File: config.mk
export PLATFORM = asap7
export DESIGN_NAME = add_serial
export DESIGN_NICKNAME = d
export VERILOG_FILES = /design/src/rtl/alu_pkg.sv /design/src/rtl/add_digit.sv /design/src/rtl/add_serial.sv
export SDC_FILE = /design/constraint.sdc
export NUM_CORES = 1
export LEC_CHECK = 0
export ABC_CLOCK_PERIOD_IN_PS = 540
export BUFFER_PORTS_ARGS = -buffer_cell BUFx4_ASAP7_75t_R
export CAP_MARGIN = 20
export CORE_ASPECT_RATIO = 2
export CORE_MARGIN = 1.5
export CORE_UTILIZATION = 53
export CORNER = BC
export CTS_CLUSTER_SIZE = 25
export DETAILED_ROUTE_END_ITERATION = 8
export GPL_TIMING_DRIVEN = 0
export PLACE_DENSITY = 0.79
export SYNTH_ARGS = -nofsm -noshare
export SYNTH_HDL_FRONTEND = slang
export SYNTH_SLANG_ARGS = --single-unit
File: constraint.sdc
# times in ps, capacitances in fF
create_clock -name clk -period 540 [get_ports clk]
set_clock_uncertainty 10 [all_clocks]
set_input_delay 0 -clock clk [delete_from_list [all_inputs] [get_ports clk]]
set_output_delay 0 -clock clk [all_outputs]
set_load 2 [all_outputs]
File: src/rtl/alu_pkg.sv
// Shared definitions for the execute-stage ALU: default datapath geometry and
// the sequencing states of the iterative adder.
package alu_pkg;

    localparam int ALU_WIDTH = 64;
    localparam int ALU_DIGIT = 8;
    localparam int ALU_NDIG  = ALU_WIDTH / ALU_DIGIT;

    typedef enum logic [1:0] {
        IDLE = 2'd0,
        RUN  = 2'd1,
        DONE = 2'd2
    } state_e;

endpackage : alu_pkg

File: src/rtl/add_digit.sv
// Combinational DIGIT-bit ripple-carry adder: one digit slice of the
// iterative adder.
module add_digit
    import alu_pkg::*;
#(
    parameter int DIGIT = ALU_DIGIT
) (
    output logic [DIGIT-1:0] s,
    output logic             cout,
    input  logic [DIGIT-1:0] x,
    input  logic [DIGIT-1:0] y,
    input  logic             ci
);

    logic c;

    // Ripple the carry bit by bit through the digit.
    always_comb begin
        // NOTE: blocking assignments here model the carry chain in order;
        // each iteration reads the carry produced by the previous bit.
        s = '0;
        c = ci;
        for (int i = 0; i < DIGIT; i++) begin
            s[i] = x[i] ^ y[i] ^ c;
            c    = (x[i] & y[i]) | (c & (x[i] ^ y[i]));
        end
        cout = c;
    end

endmodule : add_digit

File: src/rtl/add_serial.sv
// Iterative adder: adds one DIGIT-bit digit per clock, LSB digit first, and
// publishes sum, carry-out and Y86 flags with a one-cycle done pulse.
module add_serial
    import alu_pkg::*;
#(
    parameter int WIDTH = ALU_WIDTH,
    parameter int DIGIT = ALU_DIGIT
) (
    input  logic             clk,
    input  logic             rst_n,
    input  logic             start,
    input  logic [WIDTH-1:0] a,
    input  logic [WIDTH-1:0] b,
    input  logic             cin,
    output logic             busy,
    output logic             done,
    output logic [WIDTH-1:0] sum,
    output logic             carry,
    output logic             zf,
    output logic             sf,
    output logic             of
);

    localparam int NDIG  = WIDTH / DIGIT;
    localparam int CNT_W = (NDIG > 1) ? $clog2(NDIG) : 1;
    localparam int MSB   = WIDTH - 1;
    localparam logic [CNT_W-1:0] LAST = CNT_W'(NDIG - 1);

    state_e             state_q, state_d;
    logic [CNT_W-1:0]   cnt_q, cnt_d;
    logic [WIDTH-1:0]   a_q, a_d;
    logic [WIDTH-1:0]   b_q, b_d;
    logic               cy_q, cy_d;      // running carry between digits
    logic [WIDTH-1:0]   acc_q, acc_d;    // sum under construction
    logic [WIDTH-1:0]   sum_q, sum_d;    // published sum, loaded once per op
    logic               carry_q, carry_d;
    logic               zf_q, zf_d;
    logic               sf_q, sf_d;
    logic               of_q, of_d;

    int                 dig_lsb;
    logic [DIGIT-1:0]   dig_x, dig_y, dig_s;
    logic               dig_co;

    // Select the current operand digit by the counter.
    assign dig_lsb = int'(cnt_q) * DIGIT;
    assign dig_x   = a_q[dig_lsb +: DIGIT];
    assign dig_y   = b_q[dig_lsb +: DIGIT];

    add_digit #(
        .DIGIT (DIGIT)
    ) u_digit (
        .s    (dig_s),
        .cout (dig_co),
        .x    (dig_x),
        .y    (dig_y),
        .ci   (cy_q)
    );

    // Next-state and datapath update for IDLE -> RUN -> DONE sequencing.
    always_comb begin
        // NOTE: every target gets its hold value first so no path through
        // the case statement leaves a variable unassigned (no latches).
        state_d = state_q;
        cnt_d   = cnt_q;
        a_d     = a_q;
        b_d     = b_q;
        cy_d    = cy_q;
        acc_d   = acc_q;
        sum_d   = sum_q;
        carry_d = carry_q;
        zf_d    = zf_q;
        sf_d    = sf_q;
        of_d    = of_q;

        unique case (state_q)
            IDLE: begin
                if (start) begin
                    a_d     = a;
                    b_d     = b;
                    cy_d    = cin;
                    acc_d   = '0;
                    cnt_d   = '0;
                    state_d = RUN;
                end
            end
            RUN: begin
                acc_d[dig_lsb +: DIGIT] = dig_s;
                cy_d  = dig_co;
                cnt_d = cnt_q + 1'b1;
                if (cnt_q == LAST) begin
                    cnt_d   = '0;
                    state_d = DONE;
                    sum_d   = acc_d;
                    carry_d = dig_co;
                    zf_d    = (acc_d == '0);
                    sf_d    = acc_d[MSB];
                    of_d    = (a_q[MSB] == b_q[MSB]) && (acc_d[MSB] != a_q[MSB]);
                end
            end
            DONE: begin
                state_d = IDLE;
            end
            default: begin
                state_d = IDLE;
            end
        endcase
    end

    // State and datapath registers with synchronous active-low reset.
    always_ff @(posedge clk) begin
        // NOTE: non-blocking assignments so every register samples the
        // pre-edge value of every other register.
        if (!rst_n) begin
            state_q <= IDLE;
            cnt_q   <= '0;
            a_q     <= '0;
            b_q     <= '0;
            cy_q    <= 1'b0;
            acc_q   <= '0;
            sum_q   <= '0;
            carry_q <= 1'b0;
            zf_q    <= 1'b0;
            sf_q    <= 1'b0;
            of_q    <= 1'b0;
        end else begin
            state_q <= state_d;
            cnt_q   <= cnt_d;
            a_q     <= a_d;
            b_q     <= b_d;
            cy_q    <= cy_d;
            acc_q   <= acc_d;
            sum_q   <= sum_d;
            carry_q <= carry_d;
            zf_q    <= zf_d;
            sf_q    <= sf_d;
            of_q    <= of_d;
        end
    end

    assign busy  = (state_q == RUN);
    assign done  = (state_q == DONE);
    assign sum   = sum_q;
    assign carry = carry_q;
    assign zf    = zf_q;
    assign sf    = sf_q;
    assign of    = of_q;

endmodule : add_serial

==> results by group, run 1 <==
Routing
  – WL final: 7054 um
  – DRC viols: 0
  – DRT antenna net count: 0
  – Iteration-0 DRC count of the detailed router: 478
  – Vias: 18,768
  – Wire length per cell: 2.869 um
  – Drt pass-1 iters: 4
  – Via-to-Cell Ratio: 7.632

Yosys
  – Commonest cells in the netlist: DFFHQNx1, OA211x2, NAND2x1
  – Mapped Avg Cell Area: 0.1344 sq um
  – Largest family of logic cells by synthesized area: compound AO/OA/AOI/OAI gates
  – Main flop type after synthesis: DFFHQNx1
  – Fraction of registers with async set/reset: 0%
  – Netlist cell types: 39
  – Mapped Nets: between 1,500 and 2,000
  – Yosys warning count: 1
  – XOR/XNOR Fraction of Synth Area: 0%
  – Cells after Synth: 1,395
  – Post-Synthesis Cell Area: 187.4 sq um
  – Compound-Gate Fraction of Synth Area: 28.82%
  – Seq/Total Area, Yosys: ~41%
  – Simple-gate share of the synthesized area: 20.15%
  – Dominant cell by count in the synthesized netlist: DFFHQNx1
  – Adder-Cell Fraction of Synth Area: less than 1%
  – Synth top area share: 41.23%
  – Synth top area cells: DFFHQNx1, OA211x2, NAND2x1
  – Yosys top cell by area: DFFHQNx1
  – Flops & latches, synth: 265

CTS
  – CTS max path bufs: 3
  – CTS sink count: around 270
  – CTS Root Cell: BUFx8
  – CTS tree: done
  – H-tree depth: 1
  – CTS Buf Count: 14
  – Worst-skew pair later-pin latency: approximately 68 ps
  – Clk slew on worst S/H paths: roughly 26 ps

Global route
  – Vias in the first global route: 15,771
  – GR Util M4: 2.721%
  – Largest net degree at the start of global routing: 27
  – Tot GR Track Use: around 15%
  – GR Layer Usage M3: between 30% and 40%
  – Global-route wire length before repair: 8888 um
  – Grt peak-use layer: M3
  – M2 Resource Use GR: about a quarter
  – Grt ovf: 0

Layout
  – Share of layout cells above drive strength 1: 64.25%
  – Antenna cells: 0
  – Layout Nets: 2,398
  – Area grow syn2layout: 43.32%
  – Finished Cell Area: 268.6 sq um
  – Final Core Density: 76.43%
  – # fillers: 1,337

Timing
  – Pins over their slew limit: 0
  – Period minus WS final: slightly below 600 ps
  – Hold WS: -2.202 ps
  – Rel. slew slack: between 60% and 70%
  – Unrepaired setup endpoints after global routing: true
  – Worst Max-Slew Pin Slew: 103.5 ps
  – Max Fclk: approximately 1700 MHz
  – Finish-stage setup viols: 4
  – Final Worst Setup Slack: -40.63 ps
  – Final hold violation count: 1
  – Crit share post-route: 107.5%

Setup path
  – CP arrival: between 600 and 700 ps
  – Kind of critical path: flip-flop to flip-flop
  – Slowest stage cell on the critical path: DFFHQNx2
  – Worst path buffer plus inverter count: 13
  – Worst Setup End Kind: flip-flop
  – Peak fanout along the critical path: 8
  – WP data required: 585 ps
  – CP delay by family, top: buffers and inverters
  – Critical Path Max Stage Delay: 48 ps
  – Most frequent CP cell: FAx1
  – Crit path launch type: flip-flop

Placed design
  – Port bufs: 201
  – HPWL after DPL: 4274 um
  – Area post-placement: 214.7 sq um
  – Gpl congestion: 0.5706
  – Setup slack at placement: -93.26 ps

Power and ir drop
  – Max IR drop VDD: 3.270 mV
  – Pwr dens: slightly below 7000 mW/mm^2
  – Psw: between 500 and 600 uW
  – Clock network power share: 27.3%
  – P_leak: 0.1809 uW
  – Sequential Power Share: 43.7%
  – Comb pwr share: 29.1%
  – Internal power: around 1300 uW
  – Switching share of total power: 29.73%

Floorplanning
  – Initial Utilization: 53.33%
  – Die height: 29.59 um
  – Full die area: approximately 480 sq um
  – Rows: 98
  – Die width: 16.30 um
  – Core ar.: 351.5 sq um
  – I/O pins: 202

Run status
  – Status: finished, violations left
  – Violated checks: hold timing, setup timing

Min path
  – HP Class: input port to flip-flop

Flow run
  – Max_cap viols: 0
-- worst paths after layout --
check / from / endpoint / slack [ps] / cells after the start
worst max-delay path: cnt_q[1]$_SDFFE_PN0P_ / zf$_SDFFE_PN0P_ / -41 / 30
worst min-delay path: b[31] / b_q[31]$_SDFFE_PN0P_ / -2 / 6
worst max register to register: cnt_q[1]$_SDFFE_PN0P_ / zf$_SDFFE_PN0P_ / -41 / 30
worst min register to register: zf$_SDFFE_PN0P_ / zf$_SDFFE_PN0P_ / 38 / 2
-- routing by layer --
metal	wire length, um	share of wire [%]
M7	15	0.21
M4	814	12
M6	3	0.043
M5	664	9.4
M2	1834	26
M3	3721	53
-- final cells by class --
class | count | area [sq um] | area share (%)
Tap cell | 196 | 5.715 | 2.128
Clock buffer | 20 | 4.899 | 1.824
Sequential cell | 265 | 77.29 | 28.77
Buffer | 139 | 12.19 | 4.537
Clock inverter | 1 | 0.07290 | 0.02714
Multi-Input combinational cell | 860 | 94.46 | 35.16
Inverter | 128 | 5.672 | 2.111
Timing Repair Buffer | 850 | 68.34 | 25.44
-- kinds of logic (layout without fill, tap and decap cells) --
kind of cell    count (synthesis)  count (layout)
flops                         265             265
buf+inv                       270            1138
compound gates                442             442
simple gates                  410             410
fa+ha+maj                       8               8
-- power groups by stage --
stage / combinational [uW] / sequential (uW) / clock [uW]
2_1_floorplan: 293 / 829 / 0
3_3_place_gp: 382 / 833 / 0
3_5_place_dp: 384 / 833 / 0
4_1_cts: 466 / 810 / 501
5_1_grt: 548 / 813 / 521
6_report: 541 / 813 / 507
-- through the flow --
stage | power [uW] | std cells | TNS (ps)
floorplan | 1123 | 1395 | -63.23
global placement | 1215 | 1792 | -451.9
detailed placement | 1217 | 1792 | -514.4
CTS | 1778 | 2201 | -132.5
global route | 1881 | 2459 | -215.6
finish | 1861 | 2459 | -93.94
-- tightest hold or removal path, stage by stage --
cell and delay [ps]:
BUFx2 11, BUFx2 13, BUFx4 18, BUFx2 13
OA211x2 21, BUFx2 14
-- cell usage in the layout, fill, tap and decap left out, types with 4 or more instances in the layout --
cell and n:
AND2x2 118, AND3x1 19, AND4x1 22, AND5x1 9, AND5x2 4, AO21x1 66
AO31x2 10, AOI21x1 7, AOI22x1 5, BUFx12f 6, BUFx16f 12, BUFx2 736
BUFx3 36, BUFx4 201, BUFx6f 10, DFFHQNx1 264, FAx1 8, INVx1 124
NAND2x1 160, NOR2x1 17, OA211x2 224, OA21x2 22, OA222x2 7, OA22x2 29
OA31x2 6, OAI21x1 8, OAI22x1 54, OR2x2 8, OR3x1 8, OR4x1 25
OR5x1 10
-- state kept, by name, indices dropped and copies added (netlist names) --
| signal | cells |
|---|---|
| a_q | 64 |
| acc_q | 64 |
| b_q | 64 |
| carry | 1 |
| cnt_q | 3 |
| cy_q | 1 |
| of | 1 |
| state_q | 2 |
| sum | 64 |
| zf | 1 |
-- timing repair --
action,CTS,global route
hold buffers,369,249
endpoints found under the hold margin,155,137
setup endpoints to repair,16,16
gates cloned,0,0
pin swaps,16,28
gates resized for setup,18,12
setup buffers,20,11
No activity file was read; power rests on OpenSTA's default activity.
==> run 2: changes to the inputs <==
--- a/config.mk
+++ b/config.mk
@@ -6,7 +6,7 @@
 export NUM_CORES = 1
 export LEC_CHECK = 0
 export ABC_CLOCK_PERIOD_IN_PS = 540
-export BUFFER_PORTS_ARGS = -buffer_cell BUFx4_ASAP7_75t_R
+export BUFFER_PORTS_ARGS = -buffer_cell BUFx2_ASAP7_75t_R
 export CAP_MARGIN = 20
 export CORE_ASPECT_RATIO = 2
 export CORE_MARGIN = 1.5
@@ -16,6 +16,8 @@
 export DETAILED_ROUTE_END_ITERATION = 8
 export GPL_TIMING_DRIVEN = 0
 export PLACE_DENSITY = 0.79
+export SKIP_CTS_REPAIR_TIMING = 1
+export SLEW_MARGIN = 0
 export SYNTH_ARGS = -nofsm -noshare
 export SYNTH_HDL_FRONTEND = slang
 export SYNTH_SLANG_ARGS = --single-unit
==> run 2 against run 1 <==
The flow still finishes with violations (hold timing, setup timing). Sequential power is essentially flat. Worst setup slack got worse by 25 ps. Core utilization shrank 7.1 points. Clock power shrank 3%. Combinational power fell by 13%. Critical path type unchanged. Critical path depth unchanged.
==> results by group, run 2 (synthesized netlist as in run 1, its figures left out) <==
Floorplanning
  – Initial Utilization: between 50% and 60%
  – Rows: 98
  – I/O pins: 202
  – Die height: 29.59 um
  – Full die area: 482.3 sq um
  – Core ar.: around 350 sq um
  – Die width: 16.30 um

Setup path
  – Critical Path Max Stage Delay: 52 ps
  – Kind of critical path: flip-flop to flip-flop
  – WP data required: 585 ps
  – Peak fanout along the critical path: 10
  – Crit path launch type: flip-flop
  – Worst r2r path cells: 30
  – CP Depth: 30
  – Slowest stage cell on the critical path: DFFHQNx2
  – CP arrival: about 650 ps
  – CP delay by family, top: buffers and inverters
  – Most frequent CP cell: FAx1
  – Worst path buffer plus inverter count: 14
  – Worst Setup End Kind: flip-flop

Global route
  – Vias in the first global route: between 10,000 and 15,000
  – Largest net degree at the start of global routing: 27
  – Grt ovf: 0
  – Tot GR Track Use: 12.71%
  – Global-route wire length before repair: 7598 um

Layout
  – # fillers: 1,651
  – Commonest non-fill, non-tap cell in the layout: BUFx2
  – Layout Nets: 2,141
  – Share of layout cells above drive strength 1: roughly three fifths
  – Most frequent cells in the layout: BUFx2, DFFHQNx1, OA211x2
  – Area grow syn2layout: 29.93%
  – Post-route insts no fill: between 2,000 and 2,500
  – Antenna cells: 0

Routing
  – Iteration-0 DRC count of the detailed router: 436
  – WL final: 6021 um
  – Wire length per cell: 2.737 um
  – Vias: 16,695
  – DRT antenna net count: 0
  – Via-to-Cell Ratio: ~7.6
  – Drt pass-1 iters: 7
  – M2 wire length: 1638 um
  – DR WL M4: 590 um
  – DR WL M3: around 3400 um
  – DRC viols: 0

CTS
  – CTS Buf Count: 14
  – CTS max path bufs: 3
  – CTS tree: done
  – Clk slew on worst S/H paths: 14 ps
  – H-tree depth: 1
  – CTS Root Cell: BUFx8
  – CTS sink count: 265
  – Worst-skew pair later-pin latency: 65 ps

Timing
  – Max Fclk: around 1700 MHz
  – Finish-stage setup viols: 13
  – Period minus WS final: 606.0 ps
  – Worst Max-Slew Pin Slew: roughly 110 ps
  – Fin Setup TNS: -237.2 ps
  – Crit share post-route: 112.2%
  – Final hold violation count: 136
  – Unrepaired setup endpoints after global routing: true
  – Final Worst Setup Slack: -66.01 ps
  – Rel. slew slack: 66.32%
  – Pins over their slew limit: 0
  – Hold WS: -52.78 ps

Min path
  – Hold path depth: 2
  – HP Class: input port to flip-flop

Placed design
  – Gpl congestion: 0.5767
  – Inst Count DP: approximately 1,800
  – HPWL after DPL: roughly 4200 um
  – Port bufs: about 200
  – Setup slack at placement: -96.69 ps

Run status
  – Status: finished, violations left
  – Violated checks: hold timing, setup timing

Power and ir drop
  – Pwr dens: 7291 mW/mm^2
  – Max IR drop VDD: 3.167 mV
  – P_leak: 0.1617 uW

Flow run
  – Max_cap viols: 0
==> run 2: metrics by stage <==
stage               power [uW]  cell area, sq um  util [%]
floorplan                 1123             188.4         -
global placement          1201             208.8     59.41
detailed placement        1204             208.8     59.41
CTS                       1670             213.7     60.81
global route              1798             243.5     69.29
finish                    1776             243.5     69.29
==> run 2: final timing paths <==
check	from	to	slack [ps]
worst max-delay path	cnt_q[1]$_SDFFE_PN0P_	zf$_SDFFE_PN0P_	-66
worst min-delay path	a[22]	a_q[22]$_SDFFE_PN0P_	-53
worst max register to register	cnt_q[1]$_SDFFE_PN0P_	zf$_SDFFE_PN0P_	-66
worst min register to register	acc_q[37]$_SDFFE_PN0P_	acc_q[37]$_SDFFE_PN0P_	37
==> run 2: per-layer routing <==
| metal | GRT usage [%] | share of wire (%) |
|---|---|---|
| M6 | 0.01289 | 0.050 |
| M2 | 21.80 | 27 |
| M3 | 31.51 | 56 |
| M7 | 0.03488 | 0 |
| M5 | 4.758 | 7.3 |
| M4 | 2.648 | 9.8 |
==> run 2: report_power, final <==
| part | switching (uW) | leakage, uW | internal [uW] |
|---|---|---|---|
| clock network | 255 | 0.00459 | 237 |
| registers | 28.1 | 0.0432 | 783 |
| logic | 243 | 0.114 | 230 |
| total | 526 | 0.162 | 1250 |
==> run 2: final cells by class <==
type	instances	area (sq um)	area share, %
buffer	141	12.17	4.999
clock buffer	18	4.593	1.886
clock inverter	1	0.3208	0.1317
inverter	128	5.672	2.329
multi-input combinational	860	94.33	38.73
sequential	265	77.29	31.73
tap	196	5.715	2.347
timing repair buffer	591	43.45	17.84
==> run 3: changes to the inputs <==
--- a/config.mk
+++ b/config.mk
@@ -5,17 +5,16 @@
 export SDC_FILE = /design/constraint.sdc
 export NUM_CORES = 1
 export LEC_CHECK = 0
-export ABC_CLOCK_PERIOD_IN_PS = 540
+export ABC_CLOCK_PERIOD_IN_PS = 710
 export BUFFER_PORTS_ARGS = -buffer_cell BUFx2_ASAP7_75t_R
 export CAP_MARGIN = 20
 export CORE_ASPECT_RATIO = 2
 export CORE_MARGIN = 1.5
-export CORE_UTILIZATION = 53
+export CORE_UTILIZATION = 60
 export CORNER = BC
-export CTS_CLUSTER_SIZE = 25
 export DETAILED_ROUTE_END_ITERATION = 8
 export GPL_TIMING_DRIVEN = 0
-export PLACE_DENSITY = 0.79
+export PLACE_DENSITY = 0.84
 export SKIP_CTS_REPAIR_TIMING = 1
 export SLEW_MARGIN = 0
 export SYNTH_ARGS = -nofsm -noshare
==> constraint.sdc (replaced) <==
# times in ps, capacitances in fF
create_clock -name clk -period 710 [get_ports clk]
set_clock_uncertainty 10 [all_clocks]
set_input_delay 0 -clock clk [delete_from_list [all_inputs] [get_ports clk]]
set_output_delay 0 -clock clk [all_outputs]
set_load 2 [all_outputs]
==> run 3 against run 2 <==
The run ends with hold timing unresolved. Combinational power shrank 27%. Non-clock buffer count shrank 26. Fmax shrank 11%. Cell area shrank 2.0%. Sequential share of layout area grew 0.65 points. Worst hold slack lost 0.41 ps. Global-route usage grew 0.92 points. Sequential cell count is the same. Sequential power shrank 24%.
==> results by group, run 3 (synthesized netlist as in run 1, its figures left out) <==
CTS
  – CTS Root Cell: BUFx8
  – CTS max path bufs: 3
  – CTS sink count: 265
  – Clk slew on worst S/H paths: 20 ps
  – CTS tree: done
  – Worst-skew pair later-pin latency: 64 ps
  – H-tree depth: 1
  – CTS Buf Count: 13

Timing
  – Pins over their slew limit: 0
  – Hold WS: -53.19 ps
  – Rel. slew slack: between 60% and 70%
  – Finish-stage setup viols: 0
  – Unrepaired setup endpoints after global routing: false
  – Worst Max-Slew Pin Slew: between 100 and 150 ps
  – Fin Setup TNS: 0 ps
  – Crit share post-route: between 90% and 100%
  – Max Fclk: 1476 MHz
  – Period minus WS final: 677.6 ps
  – Final hold violation count: 161

Global route
  – Global-route wire length before repair: 7456 um
  – Vias in the first global route: 13,258
  – Largest net degree at the start of global routing: 31
  – Tot GR Track Use: between 10% and 20%
  – Grt ovf: 0

Routing
  – Via-to-Cell Ratio: 7.770
  – DRT antenna net count: 0
  – Wire length per cell: 2.820 um
  – Vias: between 15,000 and 20,000
  – WL final: ~6100 um
  – Drt pass-1 iters: 4
  – Iteration-0 DRC count of the detailed router: 403
  – DRC viols: 0

Layout
  – Layout Nets: between 2,000 and 2,500
  – Finished Cell Area: 238.6 sq um
  – Share of layout cells above drive strength 1: 58.62%
  – Commonest non-fill, non-tap cell in the layout: BUFx2
  – Most frequent cells in the layout: BUFx2, DFFHQNx1, OA211x2
  – Area grow syn2layout: 27.30%
  – Antenna cells: 0
  – Final Core Density: 77.00%
  – # fillers: 1,335

Setup path
  – Worst Setup End Kind: flip-flop
  – Most frequent CP cell: FAx1
  – WP data required: 755 ps
  – Worst path buffer plus inverter count: 12
  – CP arrival: 722 ps
  – CP delay by family, top: buffers and inverters
  – Critical Path Max Stage Delay: around 48 ps
  – Peak fanout along the critical path: 10
  – Slowest stage cell on the critical path: FAx1
  – Crit path launch type: flip-flop
  – Kind of critical path: flip-flop to flip-flop

Flow run
  – Max_cap viols: 0

Floorplanning
  – I/O pins: 202
  – Full die area: 433.9 sq um
  – Rows: between 90 and 100
  – Die height: 28.00 um
  – Initial Utilization: 60.49%
  – Core ar.: 309.9 sq um
  – Die width: 15.50 um

Placed design
  – HPWL after DPL: between 4000 and 5000 um
  – Port bufs: 201
  – Gpl congestion: between 0.5 and 0.6
  – Area post-placement: between 200 and 250 sq um

Min path
  – HP Class: input port to flip-flop

Run status
  – Status: finished, violations left
  – Violated checks: hold timing

Power and ir drop
  – Pwr dens: approximately 5600 mW/mm^2
  – Max IR drop VDD: 2.720 mV
  – P_leak: 0.1554 uW
## run 3: area by class of cell
type,count,area [sq um],area share [%]
multi-input cells,860,93.43,39.16
flip-flops and latches,265,77.27,32.39
repair buffers,564,41.12,17.23
plain buffers,142,11.10,4.650
inverters,128,5.642,2.365
well taps,184,5.365,2.249
clock buffers,17,4.389,1.839
clock inverters,3,0.2916,0.1222
## run 3: routing by layer
metal	up-vias	track usage [%]	wire [um]	share of wire, %
M1	6048	-	-	-
M5	0	5.859	508	8.3
M3	1621	33.13	3298	54
M4	305	3.024	651	11
M2	8832	23.19	1641	27
M7	-	0	0	0
M6	0	0	0	0
## run 3: where the power goes
part | switching [uW] | total, uW | internal [uW]
logic | 182 | 344 | 161
registers | 22.5 | 616 | 594
clock network | 197 | 372 | 176
## run 3: final timing paths
path | start | endpoint | slack [ps] | cells after the start
max | cnt_q[0]$_SDFFE_PN0P_ | zf$_SDFFE_PN0P_ | 32 | 29
min | a[62] | a_q[62]$_SDFFE_PN0P_ | -53 | 2
min reg2reg | acc_q[37]$_SDFFE_PN0P_ | acc_q[37]$_SDFFE_PN0P_ | 37 | 2
max reg2reg | cnt_q[0]$_SDFFE_PN0P_ | zf$_SDFFE_PN0P_ | 32 | 29
## run 3: worst reg2reg max path: cells and delay by family (launching register included)
kind,cells,stage delay [ps]
and+or+nand+nor,5,143
DFF,1,40
buffers and inverters,12,218
AOI/OAI and AO/OA,4,86
adders and majority gates,8,171
## run 3: metrics by stage
stage	hold WS, ps	setup WS [ps]	cells	power [uW]
after floorplan	1.076	91.95	1395	851.3
after global placement	12.35	46.78	1780	909.9
after detailed placement	12.49	40.49	1780	912.1
after CTS	-55.84	41.93	1800	1261
after global routing	-53.55	17.24	2163	1348
final	-53.19	32.39	2163	1332
